### src/rtl/seven_seg_pkg.sv
// rtl/seven_seg_pkg.sv - segment patterns and segment indices for the seven-segment decoder
package seven_seg_pkg;

    // Logical (active-high) patterns, bit order {a,b,c,d,e,f,g}
    localparam logic [6:0] SEG_0    = 7'h7E;
    localparam logic [6:0] SEG_1    = 7'h30;
    localparam logic [6:0] SEG_2    = 7'h6D;
    localparam logic [6:0] SEG_3    = 7'h79;
    localparam logic [6:0] SEG_4    = 7'h33;
    localparam logic [6:0] SEG_5    = 7'h5B;
    localparam logic [6:0] SEG_6    = 7'h5F;
    localparam logic [6:0] SEG_7    = 7'h70;
    localparam logic [6:0] SEG_8    = 7'h7F;
    localparam logic [6:0] SEG_9    = 7'h7B;
    localparam logic [6:0] SEG_A    = 7'h77;
    localparam logic [6:0] SEG_B    = 7'h1F;
    localparam logic [6:0] SEG_C    = 7'h4E;
    localparam logic [6:0] SEG_D    = 7'h3D;
    localparam logic [6:0] SEG_E    = 7'h4F;
    localparam logic [6:0] SEG_F    = 7'h47;
    localparam logic [6:0] SEG_DASH = 7'h01;
    localparam logic [6:0] SEG_OFF  = 7'h00;
    localparam logic [6:0] SEG_ALL  = 7'h7F;

    // Position of each segment inside the 7-bit drive word
    localparam int SEG_IDX_A = 6;
    localparam int SEG_IDX_B = 5;
    localparam int SEG_IDX_C = 4;
    localparam int SEG_IDX_D = 3;
    localparam int SEG_IDX_E = 2;
    localparam int SEG_IDX_F = 1;
    localparam int SEG_IDX_G = 0;

    // Highest code that is a valid decimal digit
    localparam logic [3:0] BCD_MAX = 4'd9;

endpackage

### src/rtl/seven_seg_if.sv
// rtl/seven_seg_if.sv - digit request and segment drive bundle for one display digit
interface seven_seg_if;
    logic [3:0] bcd;
    logic       blank;
    logic       lamp_test;
    logic [6:0] seg;
    logic       bcd_err;

    // Digit-select logic drives the request and observes the drive lines
    modport master (
        output bcd,
        output blank,
        output lamp_test,
        input  seg,
        input  bcd_err
    );

    // Decoder consumes the request and produces the drive lines
    modport slave (
        input  bcd,
        input  blank,
        input  lamp_test,
        output seg,
        output bcd_err
    );
endinterface

### src/rtl/seven_seg_lut.sv
// rtl/seven_seg_lut.sv - combinational 4-bit code to logical segment pattern
module seven_seg_lut
    import seven_seg_pkg::*;
#(
    parameter int HEX_MODE = 0
) (
    input  logic [3:0] code,
    output logic [6:0] seg
);

    // Codes 10-15 show either hex glyphs or a dash depending on HEX_MODE
    always_comb begin
        seg = SEG_DASH;
        case (code)
            4'd0:  seg = SEG_0;
            4'd1:  seg = SEG_1;
            4'd2:  seg = SEG_2;
            4'd3:  seg = SEG_3;
            4'd4:  seg = SEG_4;
            4'd5:  seg = SEG_5;
            4'd6:  seg = SEG_6;
            4'd7:  seg = SEG_7;
            4'd8:  seg = SEG_8;
            4'd9:  seg = SEG_9;
            4'd10: seg = (HEX_MODE != 0) ? SEG_A : SEG_DASH;
            4'd11: seg = (HEX_MODE != 0) ? SEG_B : SEG_DASH;
            4'd12: seg = (HEX_MODE != 0) ? SEG_C : SEG_DASH;
            4'd13: seg = (HEX_MODE != 0) ? SEG_D : SEG_DASH;
            4'd14: seg = (HEX_MODE != 0) ? SEG_E : SEG_DASH;
            4'd15: seg = (HEX_MODE != 0) ? SEG_F : SEG_DASH;
            default: seg = SEG_DASH;
        endcase
    end

endmodule

### src/rtl/seven_seg.sv
// rtl/seven_seg.sv - registered BCD to seven-segment decoder with blank and lamp test
module seven_seg
    import seven_seg_pkg::*;
#(
    parameter int ACTIVE_LOW = 0,
    parameter int HEX_MODE   = 0
) (
    input  logic        clk,
    input  logic        rst,
    seven_seg_if.slave  io
);

    // Physical level of a fully dark digit for the chosen polarity
    localparam logic [6:0] SEG_RESET = (ACTIVE_LOW != 0) ? ~SEG_OFF : SEG_OFF;

    logic [6:0] lut_seg;
    logic [6:0] sel_seg;
    logic [6:0] drive_seg;
    logic [6:0] seg_q;
    logic       err_q;

    seven_seg_lut #(
        .HEX_MODE (HEX_MODE)
    ) u_lut (
        .code (io.bcd),
        .seg  (lut_seg)
    );

    // Override mux: lamp test beats blank, blank beats the decoded digit
    always_comb begin
        sel_seg = lut_seg;
        if (io.lamp_test) begin
            sel_seg = SEG_ALL;
        end else if (io.blank) begin
            sel_seg = SEG_OFF;
        end
    end

    // Polarity is applied before the register so the pins never glitch
    assign drive_seg = (ACTIVE_LOW != 0) ? ~sel_seg : sel_seg;

    // Output registers; reset darkens the digit without waiting for a clock
    always_ff @(posedge clk or posedge rst) begin
        if (rst) begin
            seg_q <= SEG_RESET;
            err_q <= 1'b0;
        end else begin
            seg_q <= drive_seg;
            err_q <= (io.bcd > BCD_MAX);
        end
    end

    assign io.seg     = seg_q;
    assign io.bcd_err = err_q;

endmodule

### src/flat_wrapper.sv
// flat-port wrapper written by rule: the top's interface ports become plain ports
module seven_seg_flat import seven_seg_pkg::*;
#(
    parameter int ACTIVE_LOW = 0,
    parameter int HEX_MODE   = 0
)
  (clk, rst, io_bcd, io_blank, io_lamp_test, io_seg, io_bcd_err);
  seven_seg_if io_i ();
  input  logic clk;
  input  logic rst;
  input wire logic [$bits(io_i.bcd)-1:0] io_bcd;
  input wire logic [$bits(io_i.blank)-1:0] io_blank;
  input wire logic [$bits(io_i.lamp_test)-1:0] io_lamp_test;
  output wire logic [$bits(io_i.seg)-1:0] io_seg;
  output wire logic [$bits(io_i.bcd_err)-1:0] io_bcd_err;
  assign io_i.bcd = io_bcd;
  assign io_i.blank = io_blank;
  assign io_i.lamp_test = io_lamp_test;
  assign io_seg = io_i.seg;
  assign io_bcd_err = io_i.bcd_err;
  seven_seg #(.ACTIVE_LOW(ACTIVE_LOW), .HEX_MODE(HEX_MODE)) u_core (.clk(clk), .rst(rst), .io(io_i));
endmodule
### config.mk
export PLATFORM = asap7
export DESIGN_NAME = seven_seg_flat
export DESIGN_NICKNAME = d
export VERILOG_FILES = /design/src/rtl/seven_seg_pkg.sv /design/src/rtl/seven_seg_if.sv /design/src/rtl/seven_seg_lut.sv /design/src/rtl/seven_seg.sv /design/src/flat_wrapper.sv
export SDC_FILE = /design/constraint.sdc
export NUM_CORES = 1
export LEC_CHECK = 0
export ABC_AREA = 1
export BUFFER_PORTS_ARGS = -buffer_cell BUFx4_ASAP7_75t_R
export CAP_MARGIN = 20
export CORE_AREA = 1 1 5.1 5.3
export CORNER = BC
export DETAILED_ROUTE_END_ITERATION = 12
export DIE_AREA = 0 0 6.1 6.3
export GPL_TIMING_DRIVEN = 0
export PLACE_DENSITY = 0.66
export SYNTH_ARGS = -nofsm -noshare
export SYNTH_HDL_FRONTEND = slang
export SYNTH_SLANG_ARGS = --single-unit
### constraint.sdc
# times in ps, capacitances in fF
create_clock -name clk -period 180 [get_ports clk]
set_clock_uncertainty 15 [all_clocks]
set_input_delay 9 -clock clk [delete_from_list [all_inputs] [get_ports clk]]
set_output_delay 9 -clock clk [all_outputs]
set_load 5 [all_outputs]
==> results_dict.tcl, run 1 <==
set metrics [dict create \
    portBuffers 14 \
    remaining_drc_errors 0 \
    wirelength_microns 93 \
    min_path_type "in -> reg" \
    yosysTopAreaCell "DFFASRHQNx1" \
    status "completed" \
    cp_max_fo 1 \
    drt_iter0_markers 1 \
    ys_seq_area_share_pct 45.71 \
    cts_root_buf "BUFx2" \
    dp_hpwl_microns 79.70 \
    drive_gt1_share_pct 43.33 \
    startpoint "u_core.io.seg[4]$_DFF_PP0_" \
    clockBufferDepth 2 \
    layout_common_cells "17 x BUFx2, 14 x INVx1, 14 x BUFx4, 8 x DFFASRHQNx1, 8 x TIEHIx1" \
    worstMarginPinSlew_ps 49.95 \
    fmax_mhz 8506 \
    grt_pass1_wl_microns 172 \
    overflow 0 \
    setup_violations 0 \
    p_leak_nw 4.982 \
    yosysWarnings 1 \
    drv_slew 0 \
    critPathLaunchType "flop" \
    ir_drop_mv 3.391 \
    synthTopCellsByArea "DFFASRHQNx1 46%, INVx1 9.2%, OAI21x1 8.8%" \
    clkTransAtPathRegs_ps 10 \
    dieWidth_microns 6.100 \
    layout.nets 100 \
    period_minus_slack_ps 117.6 \
    cp-endpoint "io_seg[4]" \
    yosysUniqueCellTypes 14 \
    final_util_pct 63.91 \
    diodes 0 \
    num_vias 468 \
    setup.worst_path.class "reg -> out" \
    grt_pass1_vias 472 \
    syn_avg_cell_area_sq_um 0.1276 \
    place_congestion 0.4574 \
    critical_path_required_ps 156 \
    synth_cells 52 \
    cts_tree "done" \
    via_per_inst 3.900 \
    io_pins 16 \
    ys_ff_latch 8 \
    tns_ps 0 \
    row_count 15 \
    die_y_microns 6.300 \
    globalRouteTotalUtil_pct 3.760 \
    numCtsBuffers 3 \
    dr.pass1.iters 2 \
    cts_resized 0 \
    post_drt_wl_per_cell_microns 0.7750 \
    coreArea_sq_um 16.40 \
    synth.cell_area_sq_um 6.634 \
    max_cap_violations 0 \
    hold_viol_final 0 \
    rsz0062_at_grt "no" \
    yosysTopAreaCellShare_pct 45.71 \
    start_util_pct 40.45 \
    cts.sinks 8 \
    grt_max_degree 9 \
    hold_ws_ps 2.699 \
    min_period_over_period_pct 65.31 \
    die-area_sq_um 38.43 \
    slew_headroom_pct 84.39 \
    end_kind "primary output" \
    ant_nets 0 \
    powerDensity_nw_per_um2 15580 \
    area_delta_synth_final_pct 58.02 \
    htree_levels 1 \
    critPathArrivalTime_ps 94 \
    final_common_cell "BUFx2" \
]
-- registers in the layout (all words and copies together), names as in the netlist --
register	count
u_core.io.seg	7
u_core.io.bcd_err	1
-- final cells by class --
cell class | count | area (sq um)
plain buffers | 1 | 0.1458
clock buffers | 3 | 0.2187
fillers | 102 | 5.919
inverters | 17 | 0.7873
multi-input cells | 25 | 2.624
flip-flops and latches | 8 | 3.033
well taps | 30 | 0.8748
tie cells | 8 | 0.3499
repair buffers | 28 | 2.449
-- worst max-delay path: stages (launching register included) --
cell and delay, ps:
DFFASRHQNx1 38, INVx1 7, BUFx4 21
-- Yosys cell counts (all sizes together) --
library cell / n
DFFASRHQN: 8
BUF: 1
OA21: 1
OAI21: 5
NAND2: 7
INV: 17
AOI21: 3
NOR2: 4
XOR2: 1
AO21: 4
TIEHI: 1
-- routing by layer --
layer,wire (microns),global-route usage (%),vias to the layer above,part of all wire [%]
M1,-,-,218,-
M2,23,4.668,219,25
M3,48,7.486,21,52
M4,14,2.638,10,15
M5,7,3.808,0,7.5
M6,0,0,0,0
M7,0,0,-,0
-- repair_timing --
action	CTS	global route
hold endpoints to repair	16	0
setup buffers	0	0
hold buffers	14	0
-- cells by family after synthesis --
family / count (synthesis) / share of synthesized area, %
AND/OR/NAND/NOR: 11 / 16.26
AO/OA/AOI/OAI: 13 / 20.88
XOR/XNOR: 1 / 2.418
buffers and inverters: 18 / 14.07
other: 1 / 0.6593
flip-flops: 8 / 45.71
-- worst min path at each step --
stage,from,end,slack (ps),cells after the start
floorplan,io_blank,u_core.io.seg[6]$_DFF_PP0_,-11,1
global placement,io_blank,u_core.io.seg[6]$_DFF_PP0_,7,2
detailed placement,io_blank,u_core.io.seg[6]$_DFF_PP0_,7,2
CTS,io_bcd[1],u_core.io.seg[4]$_DFF_PP0_,3,5
global route,io_bcd[1],u_core.io.seg[4]$_DFF_PP0_,4,5
finish,io_bcd[1],u_core.io.seg[4]$_DFF_PP0_,3,5
-- power by group --
| group | switching, mW | internal (mW) | leakage (nW) |
|---|---|---|---|
| combinational | 0.0312 | 0.0270 | 3.88 |
| clock | 0.0206 | 0.0222 | 0.130 |
| sequential | 0.00130 | 0.0610 | 0.974 |
| total | 0.0531 | 0.110 | 4.98 |
-- per-stage QoR --
step | power (mW) | instances | worst slack (ps) | cell area (sq um)
after global placement | 0.1145 | 103 | 62.14 | 9.244
after detailed placement | 0.1148 | 103 | 62.16 | 9.244
after floorplan | 0.09769 | 59 | 72.26 | 6.940
after CTS | 0.1641 | 120 | 61.83 | 10.48
after global routing | 0.1685 | 120 | 58.53 | 10.48
final | 0.1633 | 120 | 62.43 | 10.48
(Power assumes the default switching activity.)
==> inputs of run 2 (changes only) <==
--- a/config.mk
+++ b/config.mk
@@ -5,7 +5,7 @@
 export SDC_FILE = /design/constraint.sdc
 export NUM_CORES = 1
 export LEC_CHECK = 0
-export ABC_AREA = 1
+export ABC_AREA = 0
 export BUFFER_PORTS_ARGS = -buffer_cell BUFx4_ASAP7_75t_R
 export CAP_MARGIN = 20
 export CORE_AREA = 1 1 5.1 5.3
==> constraint.sdc (replaced) <==
# times in ps, capacitances in fF
create_clock -name clk -period 110 [get_ports clk]
set_clock_uncertainty 15 [all_clocks]
set_input_delay 5.5 -clock clk [delete_from_list [all_inputs] [get_ports clk]]
set_output_delay 5.5 -clock clk [all_outputs]
set_load 5 [all_outputs]
==> results_dict.tcl, run 2 <==
set metrics [dict create \
    status "complete, but fails checks" \
    violations "negative setup slack" \
    worstMarginPinSlew_ps 45.41 \
    critPathLaunchType "flop" \
    via_per_inst 4.400 \
    htree_levels 1 \
    dp_hpwl_microns 81.80 \
    clkTransAtPathRegs_ps 10 \
    hold_viol_final 0 \
    die-area_sq_um 38.43 \
    row_count 15 \
    final_common_cell "BUFx2" \
    overflow 0 \
    layout_common_cells "17 x BUFx2, 15 x AO21x1, 12 x INVx1, 10 x BUFx6f" \
    yosysWarnings 1 \
    min_path_type "in -> reg" \
    synth_most_common_cell "AO21x1" \
    setup_violations 5 \
    area_delta_synth_final_pct 61.34 \
    synthTopCellsByCount "15 x AO21x1, 12 x INVx1, 8 x DFFASRHQNx1" \
    largest_reg_flops 7 \
    critical_path_required_ps 90 \
    ir_drop_mv 6.104 \
    layout.nets 100 \
    drv_slew 0 \
    ant_nets 0 \
    dpl.cell_count 103 \
    synthTopCellsByArea "DFFASRHQNx1 45%, AO21x1 20%, INVx1 7.9%" \
    fin_ws_ps -0.9304 \
    remaining_drc_errors 0 \
    portBuffers 13 \
    post_drt_wl_per_cell_microns 0.8667 \
    setup.worst_path.class "reg -> out" \
    grt_util_m4_pct 1.950 \
    max_cap_violations 0 \
    postPlaceCellArea_sq_um 9.185 \
    cts_root_buf "BUFx2" \
    cts_tree "done" \
    io_pins 16 \
    die_y_microns 6.300 \
    num_vias 528 \
    drt_iter0_markers 2 \
    critPathArrivalTime_ps 90 \
    dieWidth_microns 6.100 \
    grtUsagem3_pct 8.055 \
    synthFlopType "DFFASRHQNx1" \
    ys_ff_latch 8 \
    yosysTopAreaCellShare_pct 45.41 \
    p_leak_nw 5.325 \
    slew_headroom_pct 85.81 \
    globalRouteTotalUtil_pct 3.917 \
    start_util_pct 40.71 \
    place_congestion 0.4584 \
    grt_pass1_wl_microns 188 \
    cp_max_fo 1 \
    powerDensity_nw_per_um2 25450 \
    fin_area_sq_um 10.77 \
    ys_seq_area_share_pct 45.41 \
    post-cts-setup-buffers 0 \
    cts.sinks 8 \
    coreArea_sq_um 16.40 \
    end_kind "primary output" \
    synth_cells 53 \
    min_period_over_period_pct 100.8 \
    yosysTopAreaCell "DFFASRHQNx1" \
    grt_max_degree 10 \
    fin_cells 120 \
    drive_gt1_share_pct 42.22 \
    numCtsBuffers 3 \
    diodes 0 \
    yosysUniqueCellTypes 17 \
    wirelength_microns 104 \
    fmax_mhz 9015 \
    rsz0062_at_grt "yes" \
    m2_usage_pct 5.411 \
    clockBufferDepth 2 \
    syn_avg_cell_area_sq_um 0.1260 \
    busiest_layer "M3" \
    period_minus_slack_ps 110.9 \
    synth.cell_area_sq_um 6.678 \
    dr.pass1.iters 2 \
    synth-async-reset-ratio_pct 100.0 \
    grt_pass1_vias 540 \
]
## run 2: critical path, stage by stage, from the launching register on
cell         delay (ps)
DFFASRHQNx1          38
INVx1                10
BUFx6f               14
## run 2: final timing paths
kind | startpoint | end | slack (ps) | cells after the start
worst max-delay path | u_core.io.seg[6]$_DFF_PP0_ | io_seg[6] | -0.9 | 2
worst min-delay path | io_bcd[3] | u_core.io.bcd_err$_DFF_PP0_ | 0.9 | 4
max in group asynchronous | rst | u_core.io.bcd_err$_DFF_PP0_ | 68 | 4
min in group asynchronous | rst | u_core.io.seg[3]$_DFF_PP0_ | 1 | 4
## run 2: layout make-up
cell class | instances | area (sq um)
clock buffer | 3 | 0.2187
buffer | 2 | 0.2916
tap | 30 | 0.8748
sequential | 8 | 3.033
timing repair buffer | 27 | 2.697
inverter | 14 | 0.6415
fill | 89 | 5.628
tie | 8 | 0.3499
multi-input combinational | 28 | 2.668
## run 2: cells by family after synthesis
logic type / count (synthesis) / share of synthesized area, %
other cells: 1 / 0.6550
flops: 8 / 45.41
simple gates: 7 / 10.04
compound gates: 21 / 29.91
buf+inv: 16 / 13.97
## run 2: repair_timing
item	4_1_cts	5_1_grt
hold buffers	14	0
hold endpoints to repair	16	0
gates resized for setup	16	0
endpoints found under the setup margin	8	8
## run 2: report_power, final
group / switching (mW) / internal, mW
Combinational: 0.0497 / 0.0531
Clock: 0.0334 / 0.0364
Sequential: 0.00216 / 0.0995
Total: 0.0852 / 0.189
## run 2: per-layer routing
layer,share of wire [%],routed length [microns]
M4,11,11
M3,57,59
M2,25,26
M6,0,0
M7,0,0
M5,6.7,7
## run 2: metrics by stage
stage                     worst slack (ps)  util [%]  total power, mW  TNS (ps)  hold slack, ps
after global routing                -5.230     65.69           0.2817    -25.83           1.669
after detailed placement            -3.802     56.00           0.1865    -3.802           4.800
final                              -0.9304     65.69           0.2742    -2.059          0.8678
after global placement              -2.920     56.00           0.1859    -2.920           4.474
after floorplan                      8.315         -           0.1596         0          -12.23
after CTS                           -1.635     65.69           0.2749    -3.507          0.4013
==> inputs of run 3 (changes only) <==
--- a/config.mk
+++ b/config.mk
@@ -14,6 +14,8 @@
 export DIE_AREA = 0 0 6.1 6.3
 export GPL_TIMING_DRIVEN = 0
 export PLACE_DENSITY = 0.66
+export RECOVER_POWER = 100
 export SYNTH_ARGS = -nofsm -noshare
 export SYNTH_HDL_FRONTEND = slang
 export SYNTH_SLANG_ARGS = --single-unit
+export TNS_END_PERCENT = 10
==> results_dict.tcl, run 3 (synthesis results as in run 2) <==
set metrics [dict create \
    critPathLaunchType "flop" \
    finalPower_mw 0.2733 \
    min_path_type "in -> reg" \
    htree_levels 1 \
    drive_gt1_share_pct 41.11 \
    hold_viol_final 0 \
    io_pins 16 \
    cp_slowest_cell "DFFASRHQNx1" \
    layout_common_cells "17 x BUFx2, 15 x AO21x1, 12 x INVx1, 10 x BUFx6f" \
    setup.worst_path.class "reg -> out" \
    grt_pass1_wl_microns 188 \
    cp_top_family "flip-flops" \
    cts_tree "done" \
    cts.sinks 8 \
    portBuffers 13 \
    wl_m4_microns 11 \
    numCtsBuffers 3 \
    largest_reg_flops 7 \
    wl_m2_microns 25 \
    remaining_drc_errors 0 \
    clkTransAtPathRegs_ps 10 \
    violations "negative setup slack" \
    max_cap_violations 0 \
    cp_max_fo 1 \
    drv_slew 0 \
    fmax_mhz 9015 \
    grt_max_degree 10 \
    start_util_pct 40.71 \
    post_drt_wl_per_cell_microns 0.8583 \
    setup_violations 5 \
    globalRouteTotalUtil_pct 3.917 \
    die_y_microns 6.300 \
    dieWidth_microns 6.100 \
    worstMarginPinSlew_ps 45.41 \
    final_util_pct 65.33 \
    slew_headroom_pct 85.81 \
    wirelength_microns 103 \
    critical_path_required_ps 90 \
    diodes 0 \
    end_kind "primary output" \
    cp_cell_sequence "INVx1 > BUFx6f" \
    regArea_sq_um 3.033 \
    worst-path-buf-inv 2 \
    fin_ws_ps -0.9304 \
    dp_hpwl_microns 81.80 \
    via_per_inst 4.358 \
    area_delta_synth_final_pct 60.47 \
    coreArea_sq_um 16.40 \
    row_count 15 \
    drt_iter0_markers 3 \
    overflow 0 \
    cts_root_buf "BUFx2" \
    critPathArrivalTime_ps 90 \
    dr.pass1.iters 2 \
    dpl.cell_count 103 \
    final_common_cell "BUFx2" \
    ir_drop_mv 6.099 \
    powerDensity_nw_per_um2 25500 \
    grt_pass1_vias 540 \
    num_vias 523 \
    period_minus_slack_ps 110.9 \
    rsz0062_at_grt "yes" \
    pre_cts_ws_ps -3.802 \
    fin_cells 120 \
    layout.nets 100 \
    tns_ps -2.059 \
    ant_nets 0 \
    m3_length_microns 58 \
    p_leak_nw 5.279 \
    status "complete, but fails checks" \
    max_stage_delay_ps 38 \
    place_congestion 0.4584 \
    fillCellCount 90 \
    clockBufferDepth 2 \
    die-area_sq_um 38.43 \
    multiInputGateArea_sq_um 2.610 \
    min_period_over_period_pct 100.8 \
]
[run 3: per-stage QoR]
step / hold slack (ps) / instance area (sq um)
global route: 1.669 / 10.72
floorplan: -12.23 / 6.984
detailed placement: 4.800 / 9.185
finish: 0.8471 / 10.72
global placement: 4.474 / 9.185
CTS: 0.4013 / 10.77
[run 3: routing by layer]
metal / up-vias / track usage (%) / part of all wire, %
M3: 18 / 8.055 / 56
M5: 2 / 3.808 / 6.8
M6: 0 / 0 / 0
M1: 232 / - / -
M4: 7 / 1.950 / 11
M2: 264 / 5.411 / 24
M7: - / 0 / 0
[run 3: final timing paths]
path	depth (start not counted)	slack (ps)	to	start
min in group asynchronous	4	1	u_core.io.seg[3]$_DFF_PP0_	rst
worst max-delay path	2	-0.9	io_seg[6]	u_core.io.seg[6]$_DFF_PP0_
max in group asynchronous	4	68	u_core.io.bcd_err$_DFF_PP0_	rst
worst min-delay path	4	0.8	u_core.io.bcd_err$_DFF_PP0_	io_bcd[3]
[run 3: area by class of cell]
class / instances / area share, %
clock buffers: 3 / 2.041
inverters: 14 / 5.986
well taps: 30 / 8.163
multi-input cells: 28 / 24.35
tie cells: 8 / 3.265
repair buffers: 27 / 25.17
plain buffers: 2 / 2.721
flip-flops and latches: 8 / 28.30
[run 3: timing repair]
item / in CTS / in global routing
setup endpoints to repair: 8 / 8
cloned: 0 / 0
setup buffers: 0 / 0
endpoints found under the hold margin: 16 / 0
resized for setup: 16 / 0
hold buffers: 14 / 0
[run 3: report_power, final]
| group | switching [mW] | total (mW) | internal [mW] | leakage (nW) |
|---|---|---|---|---|
| sequential | 0.00216 | 0.102 | 0.0995 | 0.974 |
| combinational | 0.0490 | 0.102 | 0.0528 | 4.18 |
| clock | 0.0334 | 0.0698 | 0.0364 | 0.130 |
[run 3: tightest hold or removal path: stages]
cell    delay (ps)
BUFx4           18
INVx2           10
NOR2x1           9
BUFx2           12
